<file path="src/rtl/bmem_pkg.sv">
// Shared constants and types for the burst-memory arbiter.
// Line/beat geometry, FSM state and grant encodings.
package bmem_pkg;

  localparam int LINE_BITS = 256;
  localparam int BEAT_BITS = 64;
  localparam int BEATS     = 4;
  localparam int CNT_W     = 2;

  typedef enum logic [2:0] {
    ST_IDLE,
    ST_RD_REQ,
    ST_RD_DATA,
    ST_WR_BEAT,
    ST_RESP
  } arb_state_t;

  typedef enum logic {
    PORT_I,
    PORT_D
  } arb_port_t;

  function automatic logic [31:0] line_align(
    input logic [31:0] a
  );
    return a & ~32'h0000_001F;
  endfunction

endpackage

</file>
<file path="src/rtl/bmem_arbiter_line_assembler.sv">
// Beat counter plus line buffer, shared by read capture
// (insert beat k) and write beat selection (select beat k).
module line_assembler
  import bmem_pkg::*;
(
  input  logic                 clk,
  input  logic                 rst,
  input  logic                 load_i,
  input  logic [LINE_BITS-1:0] load_data_i,
  input  logic                 ins_i,
  input  logic [BEAT_BITS-1:0] ins_data_i,
  input  logic                 adv_i,
  output logic [LINE_BITS-1:0] fill_o,
  output logic [BEAT_BITS-1:0] beat_o,
  output logic                 last_o
);

  logic [LINE_BITS-1:0] buf_q;
  logic [CNT_W-1:0]     cnt_q;

  // Line with the incoming beat dropped into the current slot
  always_comb begin
    fill_o = buf_q;
    fill_o[cnt_q*BEAT_BITS +: BEAT_BITS] = ins_data_i;
  end

  assign beat_o = buf_q[cnt_q*BEAT_BITS +: BEAT_BITS];
  assign last_o = (cnt_q == CNT_W'(BEATS-1));

  // Buffer load / beat insert / counter advance
  always_ff @(posedge clk) begin
    if (rst) begin
      buf_q <= '0;
      cnt_q <= '0;
    end else if (load_i) begin
      buf_q <= load_data_i;
      cnt_q <= '0;
    end else if (ins_i) begin
      buf_q <= fill_o;
      cnt_q <= cnt_q + 1'b1;
    end else if (adv_i) begin
      cnt_q <= cnt_q + 1'b1;
    end
  end

endmodule

</file>
<file path="src/rtl/bmem_arbiter.sv">
// Arbitrates the 64-bit bmem port between I$ and D$ line traffic.
// One transaction at a time, round-robin on ties.
module bmem_arbiter
  import bmem_pkg::*;
(
  input  logic                 clk,
  input  logic                 rst,
  input  logic [31:0]          i_addr,
  input  logic                 i_read,
  output logic [LINE_BITS-1:0] i_rdata,
  output logic                 i_resp,
  input  logic [31:0]          d_addr,
  input  logic                 d_read,
  input  logic                 d_write,
  input  logic [LINE_BITS-1:0] d_wdata,
  output logic [LINE_BITS-1:0] d_rdata,
  output logic                 d_resp,
  output logic [31:0]          bmem_addr,
  output logic                 bmem_read,
  output logic                 bmem_write,
  output logic [BEAT_BITS-1:0] bmem_wdata,
  input  logic                 bmem_ready,
  input  logic [31:0]          bmem_raddr,
  input  logic [BEAT_BITS-1:0] bmem_rdata,
  input  logic                 bmem_rvalid
);

  arb_state_t state_q, state_d;
  arb_port_t  grant_q, grant_d;
  arb_port_t  last_q, last_d;
  logic       wr_q, wr_d;
  logic [31:0] addr_q, addr_d;
  logic [LINE_BITS-1:0] i_rdata_q, d_rdata_q;

  logic                 load;
  logic [LINE_BITS-1:0] load_data;
  logic                 ins;
  logic                 adv;
  logic [LINE_BITS-1:0] asm_fill;
  logic [BEAT_BITS-1:0] asm_beat;
  logic                 asm_last;
  logic                 i_req, d_req;

  assign i_req = i_read;
  assign d_req = d_read | d_write;

  line_assembler u_asm (
    .clk         (clk),
    .rst         (rst),
    .load_i      (load),
    .load_data_i (load_data),
    .ins_i       (ins),
    .ins_data_i  (bmem_rdata),
    .adv_i       (adv),
    .fill_o      (asm_fill),
    .beat_o      (asm_beat),
    .last_o      (asm_last)
  );

  // Arbitration and transaction sequencing
  always_comb begin
    state_d   = state_q;
    grant_d   = grant_q;
    last_d    = last_q;
    wr_d      = wr_q;
    addr_d    = addr_q;
    load      = 1'b0;
    load_data = '0;
    ins       = 1'b0;
    adv       = 1'b0;
    unique case (state_q)
      ST_IDLE: begin
        if (i_req || d_req) begin
          if (i_req && d_req)
            grant_d = (last_q == PORT_I) ? PORT_D : PORT_I;
          else
            grant_d = d_req ? PORT_D : PORT_I;
          if (grant_d == PORT_D) begin
            addr_d = line_align(d_addr);
            wr_d   = d_write;
          end else begin
            addr_d = line_align(i_addr);
            wr_d   = 1'b0;
          end
          load      = 1'b1;
          load_data = wr_d ? d_wdata : '0;
          state_d   = wr_d ? ST_WR_BEAT : ST_RD_REQ;
        end
      end
      ST_RD_REQ: begin
        if (bmem_ready) state_d = ST_RD_DATA;
      end
      ST_RD_DATA: begin
        if (bmem_rvalid && bmem_raddr == addr_q) begin
          ins = 1'b1;
          if (asm_last) state_d = ST_RESP;
        end
      end
      ST_WR_BEAT: begin
        if (bmem_ready) begin
          adv = 1'b1;
          if (asm_last) state_d = ST_RESP;
        end
      end
      ST_RESP: begin
        last_d  = grant_q;
        state_d = ST_IDLE;
      end
      default: state_d = ST_IDLE;
    endcase
  end

  // Control state registers
  always_ff @(posedge clk) begin
    if (rst) begin
      state_q <= ST_IDLE;
      grant_q <= PORT_I;
      last_q  <= PORT_I;
      wr_q    <= 1'b0;
      addr_q  <= '0;
    end else begin
      state_q <= state_d;
      grant_q <= grant_d;
      last_q  <= last_d;
      wr_q    <= wr_d;
      addr_q  <= addr_d;
    end
  end

  // Fill lines land on the final beat so they are valid with resp
  always_ff @(posedge clk) begin
    if (rst) begin
      i_rdata_q <= '0;
      d_rdata_q <= '0;
    end else if (ins && asm_last) begin
      if (grant_q == PORT_I) i_rdata_q <= asm_fill;
      else                   d_rdata_q <= asm_fill;
    end
  end

  assign i_rdata    = i_rdata_q;
  assign d_rdata    = d_rdata_q;
  assign i_resp     = (state_q == ST_RESP) && (grant_q == PORT_I);
  assign d_resp     = (state_q == ST_RESP) && (grant_q == PORT_D);
  assign bmem_read  = (state_q == ST_RD_REQ);
  assign bmem_write = (state_q == ST_WR_BEAT);
  assign bmem_addr  = (bmem_read || bmem_write) ? addr_q : '0;
  assign bmem_wdata = bmem_write ? asm_beat : '0;

endmodule
</file>
<file path="config.mk">
export PLATFORM = ihp-sg13g2
export DESIGN_NAME = bmem_arbiter
export DESIGN_NICKNAME = d
export VERILOG_FILES = /design/src/rtl/bmem_pkg.sv /design/src/rtl/bmem_arbiter_line_assembler.sv /design/src/rtl/bmem_arbiter.sv
export SDC_FILE = /design/constraint.sdc
export NUM_CORES = 2
export LEC_CHECK = 0
export BUFFER_PORTS_ARGS = -buffer_cell sg13g2_buf_2
export CORE_MARGIN = 22
export CORE_UTILIZATION = 30
export CTS_BUF_LIST = sg13g2_buf_4 sg13g2_buf_8
export DETAILED_ROUTE_END_ITERATION = 8
export SYNTH_ARGS = -nofsm -noshare
export SYNTH_HDL_FRONTEND = slang
export SYNTH_SLANG_ARGS = --single-unit
</file>
<file path="constraint.sdc">
create_clock -name clk -period 2.3 [get_ports clk]
set_clock_uncertainty 0.2 [all_clocks]
set_input_delay 0 -clock clk [delete_from_list [all_inputs] [get_ports clk]]
set_output_delay 0 -clock clk [all_outputs]
set_load 0.005 [all_outputs]
</file>
Word level (Yosys, flattened, before mapping)

Index checks and enable logic that the tools add are counted.

Bits in registers: 807
Bits of input ports: 423
Output and inout port bits: 612
Logic and storage cells: 72

$add $sub $neg: 2
Equality and inequality tests: 10
Shift operators: 3
Multiplexer cells: 32
Bitwise logic cells: 2
Reduce and logical (&&, ||, !) cells: 15

Operators by type and width:

| cell                                                    | count |
|---|---|
| 2-to-1 mux 256 bit                                      | 5 |
| bitwise mux 256 bit                                     | 1 |
| variable shift 64 x 34 -> 256 bit, first input constant | 1 |
| variable part select 256 x 9 -> 64 bit                  | 1 |
| variable part select 64 x 34 -> 256 bit                 | 1 |
| 2-to-1 mux 32 bit                                       | 2 |
| 2-to-1 mux 64 bit                                       | 1 |
| negator 8 -> 34 bit                                     | 1 |
| equality test 32 bit                                    | 1 |
| 2-to-1 mux 3 bit                                        | 5 |
| 2-to-1 mux 1 bit                                        | 14 |
| case mux 3 bit (4 select lines)                         | 1 |
| equality test 3 x 2 -> 1 bit, second input constant     | 2 |
| 2-to-1 mux 2 bit                                        | 3 |
| AND reduction 2 bit                                     | 3 |
| logical AND 1 bit                                       | 5 |
| inequality test 2 x 1 -> 1 bit, second input constant   | 2 |
| inequality test 2 bit, second input constant            | 2 |
| AND reduction 4 bit                                     | 1 |
| nonzero test 2 bit                                      | 2 |
| equality test 3 x 1 -> 1 bit, second input constant     | 1 |
| equality test 3 bit, second input constant              | 1 |
| logical NOT 3 bit                                       | 1 |
| adder 2 x 1 -> 2 bit, second input constant             | 1 |
| 5 further kinds                                         | 6 |

Logic depth before layout (Yosys ltp)

Word-level depth: 12
Gate-level depth with buffers: 11
Gate-level depth less buffers: 6

Modules after synthesis

From an unflattened synthesis, not the netlist that was laid out.

Cells, all modules: 4,680
Area, all modules: 90,645.6 sq um

Modules (own cells, without submodules):

| module         | times used | cells an instance | area an instance (sq um) | seq. area each (sq um) |
|---|---|---|---|---|
| bmem_arbiter   | 1          | 2,875             | 55,723.9                 | 26,649.9 |
| line_assembler | 1          | 1,805             | 34,921.8                 | 12,639.1 |

Worst setup path before layout

Ideal clock, no wire load.

Kind: reg-to-reg
Start point: reg addr_q[21]
End point: reg d_rdata_q[100], in the netlist d_rdata[100]
Setup time: 0.118 ns
Data arrival time: 1.453 ns
Data required time: 1.982 ns
Path slack: 0.529 ns
Stages on the path, launching flop included: 11
Path buffers: 4
Clock period less this slack: 1.771 ns
Cell sequence: dfrbpq_1 > xnor2_1 > nand4_1 > nor4_2 > and4_1 > buf_4 > nand4_1 > buf_4 > buf_16 > buf_16 > mux2_1

Cells in the longest elaborated chain, start to end: 6

RTL lines:

| what                                 | line                | text |
|---|---|---|
| from (decl)                          | bmem_arbiter.sv:32  | `logic [31:0] addr_q, addr_d;` |
| from (signal assigned)               | bmem_arbiter.sv:126 | `addr_q <= addr_d;` |
| equality test 32 bit                 | bmem_arbiter.sv:94  | `if (bmem_rvalid && bmem_raddr == addr_q) begin` |
| logical AND 1 bit                    | bmem_arbiter.sv:94  |  |
| 2-to-1 mux 1 bit                     | bmem_arbiter.sv:94  |  |
| 2-to-1 mux 1 bit                     | bmem_arbiter.sv:71  | `unique case (state_q)` |
| logical AND 1 bit                    | bmem_arbiter.sv:135 | `end else if (ins && asm_last) begin` |
| AND reduction 2 bit (no source line) | --                  |  |
| to (signal assigned)                 | bmem_arbiter.sv:137 | `else d_rdata_q <= asm_fill;` |
| to (decl)                            | bmem_arbiter.sv:33  | `logic [LINE_BITS-1:0] i_rdata_q, d_rdata_q;` |

Every way passes these cells.
A chain may end at the register's enable or synchronous reset.

Final worst setup path

Start point: in i_read
End point: reg addr_q[30]

Cells in the longest elaborated chain, start to end: 5
Elaborated cells on any way between the ends: 7
Classes of those cells: mux: 4; reduce/logical: 3

RTL lines:

| what              | line               | text |
|---|---|---|
| from (decl)       | bmem_arbiter.sv:9  | `input logic i_read,` |
| logical AND 1 bit | bmem_arbiter.sv:74 | `if (i_req && d_req)` |
| 2-to-1 mux 1 bit  | bmem_arbiter.sv:74 |  |
| 2-to-1 mux 1 bit  | bmem_arbiter.sv:73 | `if (i_req \|\| d_req) begin` |
| 2-to-1 mux 1 bit  | bmem_arbiter.sv:71 |  |
| 2-to-1 mux 32 bit | bmem_arbiter.sv:78 | `if (grant_d == PORT_D) begin` |

Several ways; a longest one is shown, not always the timed one. The select of a mux whose other input is x is not followed.

==> metrics list <==
- Once placement finished, the instance area stood at 98100 sq um.
- After filler insertion, the fill cell instance count of the layout stands at 15.6k.
- Flip-flop and latch count after synthesis: between 800 and 900
* Netlist Area Pre-Place: about 82000 sq um
- After clock tree synthesis, the clock-pin slew on the worst setup and hold paths is 0.04 ns.
* Number of antenna-violating nets in the routed design: 0
* Cells after Synth: roughly 4.2k
- With fillers left out, the area of the finished cells amounts to 117000 sq um.
- Register area share after synthesis: 0.482
- Count of TritonRoute iterations in the first routing pass: 6
- After detailed routing, the average wire length per cell comes to 38.5 um.
- Setup violations remaining at the end of the flow were counted as 217.
- RSZ-0062 raised after global routing: true
- Using the TritonRoute via totals, the vias-per-cell ratio works out to between 5 and 6.
* Layout overhead on the synthesized area: 43.3%
- After synthesis, the cell types taking the most area are sg13g2_dfrbpq_1, sg13g2_mux2_1, sg13g2_and2_1.
- The H-tree was split into 4 levels.
- After the first detailed-routing iteration, the DRC count stood at 3176.
- Die Y: 565 um
* Result of the run: complete, but fails checks
- Once layout is complete, the cells apart from fillers number 7215.
* Type of destination of the critical path: flop
* Final period util: 1.06
- The number of global-route vias before repair came to 43.6k.
* Crit path setup slack, layout: -0.136 ns
- Number of cell rows: 137
- The most used flip-flop cell after synthesis is sg13g2_dfrbpq_1.
* Sinks on the clock net: 802
- The initial utilization of the core area, before any placement, comes to 0.302.
- Overflow left after global routing: 0
- Pwr per Cell Area: roughly 370 nW/um^2
- Buffer cell driving the clock tree root: sg13g2_buf_8
* Number of cells after detailed placement: around 6.3k
* Arrival time at the worst endpoint: 2.57 ns
* Largest fanout of any net on the critical path: 8
- Clock latency on the worst-skew pair: 0.47 ns
- Failing checks: fanout limit, setup timing
* Maximum number of pins on one net before global-route repair: 17
* Count of different cell masters after synthesis: 29
- Required time at the worst-slack endpoint: around 2.4 ns
- In this run the tightest slew margin relative to its limit is 0.853.
- For this run, the top clock speed supported by timing is 411 MHz.
- Peak per-stage delay on the critical path: 0.41 ns
- Number of port buffers: 1019
* Nets: 7621
- TritonCTS built the clock tree.
- Leakage power of the design: 10500 nW
- Overall via count from detail_route: 43.0k
* Final wirelength: 278000 um
- The slowest stage of the critical path belongs to the cell sg13g2_dlygate4sd3_1.
- Final hold violation count: 0
* Type of the worst min-delay path: flop to flop
- For this run, the number of Yosys warnings is 1.
- Final Slew Violations: 0
- Layout cell share with drive strength beyond 1: 0.202
* Avg Synthesized Cell Area: 19.4 sq um
- Yosys top cell by area: sg13g2_dfrbpq_1
- Number of antenna violations at the first check in global routing: 6
- Area share of the largest cell type after synthesis: 0.482
- Least-Margin Pin Slew: between 0.3 and 0.4 ns
* Worst vdd ir: ~13000 uV
- Number of top-level design ports: 1035
- Max-cap violations: 0
* Full die area: between 300000 and 400000 sq um
- Cells along the critical path: dlygate4sd3_1 -> buf_2 -> nor3_1 -> dlygate4sd3_1 -> nand2b_1 -> buf_8 -> buf_2 -> buf_2 -> buf_1 -> buf_1 -> nor2_1 -> dlygate4sd3_1 -> nor3_1
- Pins over their fanout limit: 1
- The HPWL after detailed placement is 217000 um.
* Tap cells: 0
* Final worst path period need: 2.44 ns
- WS Path Type: input port to flop
- The total area inside the core boundary comes to approximately 270000 sq um.
* Number of CTS-inserted buffers: 120
- No sink is reached through more buffers than the 3 on the longest clock path.
- Worst Setup Start Kind: input port
- Horizontal die dimension: around 570 um
* Global-route wire length before repair: 379000 um
* Drt drc: 0
- At the end of routability-driven placement, the weighted congestion stood at 0.646.
- All-Layer GR Usage: 0.106
## power by group
part | switching [mW] | total [mW] | internal, mW
Sequential | 1.32 | 23.3 | 22.0
Clock | 3.86 | 8.07 | 4.20
Combinational | 6.36 | 12.2 | 5.87
Total | 11.5 | 43.7 | 32.1
## stage by stage
step	setup WS (ns)	setup TNS [ns]	power, mW	hold slack [ns]	utilization
final	-0.136	-8.73	43.7	0.129	0.433
after global routing	-0.283	-100.12	45.3	0.0137	0.433
after CTS	0.00649	0	43.2	0.000465	0.419
after detailed placement	-0.190	-1.68	34.4	0.0358	0.364
after floorplan	0.529	0	30.6	-0.0714	-
after global placement	-0.0471	-0.0471	34.2	0.0361	0.364
## cell families (layout without fill, tap and decap cells)
| group | count (synthesis) | count (layout) | synth area share |
|---|---|---|---|
| other | 2 | 808 | 0.000178 |
| multiplexers | 860 | 860 | 0.207 |
| XOR/XNOR | 20 | 20 | 0.00356 |
| AND/OR/NAND/NOR | 1797 | 1797 | 0.199 |
| buffers and inverters | 446 | 2664 | 0.0613 |
| AO/OA/AOI/OAI | 264 | 264 | 0.0467 |
| flip-flops | 802 | 802 | 0.482 |
## cells in the final DEF, fill, tap and decap left out, drive strengths merged, types with 68 or more instances in the layout
master       Yosys  routed
nor3           546     546
buf            440    1909
dfrbpq         802     802
mux2           796     796
dlygate4sd3      0     742
nor2            68      68
nor2b          518     518
tiehi            1     802
and2           606     606
a221oi         258     258
## path summary, 6_finish.rpt
kind / depth (start not counted) / endpoint / slack (ns) / start
worst max-delay path: 13 / addr_q[30]$_SDFFE_PP0P_ / -0.14 / i_read
worst min-delay path: 2 / last_q$_SDFFE_PP0P_ / 0.13 / last_q$_SDFFE_PP0P_
worst min register to register: 2 / last_q$_SDFFE_PP0P_ / 0.13 / last_q$_SDFFE_PP0P_
worst max register to register: 13 / i_rdata[159]$_SDFFE_PP0P_ / -0.10 / addr_q[6]$_SDFFE_PP0P_
## per-layer routing
layer,share of wire,vias to the layer above,GRT usage,routed length (um)
Metal5,0.0019,-,0.000305,536
Metal4,0.046,42,0.00380,12900
Metal2,0.48,20600,0.241,134000
Metal1,-,20700,-,-
Metal3,0.47,1649,0.183,130000
## flip-flops by register name, summed over array words and instances, names as in the netlist
name and count:
last_q 1, i_rdata 256, d_rdata 256, grant_q 1, u_asm.cnt_q 2, u_asm.buf_q 256
addr_q 27, state_q 3
## timing repair
item | 4_1_cts | 5_1_grt
gates resized for setup | 36 | 267
setup buffers | 33 | 54
hold buffers | 695 | 52
gates cloned | 0 | 0
hold endpoints to repair | 801 | 232
pin swaps | 21 | 68
setup endpoints to repair | 229 | 684
## cell type report
cell class                      instances  area, sq um  area share
Sequential cell                       802        39300       0.336
Multi-Input combinational cell       2941        37300       0.319
Timing Repair Buffer                 2520        31200       0.267
Tie cell                              807         5860      0.0501
Clock buffer                          131         3090      0.0264
Clock inverter                          7         54.4    0.000466
Inverter                                6         32.7    0.000280
Antenna cell                            1         5.44   0.0000466
## worst max-delay path: cells and delay by family
family        cells  cell delay [ns]
simple gates      4             0.38
buf+inv           9             2.16
## synth_stat cells, drive strengths merged, types with 2 or more instances
cell type / n
dfrbpq: 802
mux2: 796
and2: 606
nor3: 546
nor2b: 518
buf: 440
a221oi: 258
nor2: 68
mux4: 64
xnor2: 20
nand4: 17
nand2b: 15
nand2: 13
nand3: 7
inv: 6
a21oi: 5
nor4: 3
and3: 2
Power figures use the tool's default switching activity.
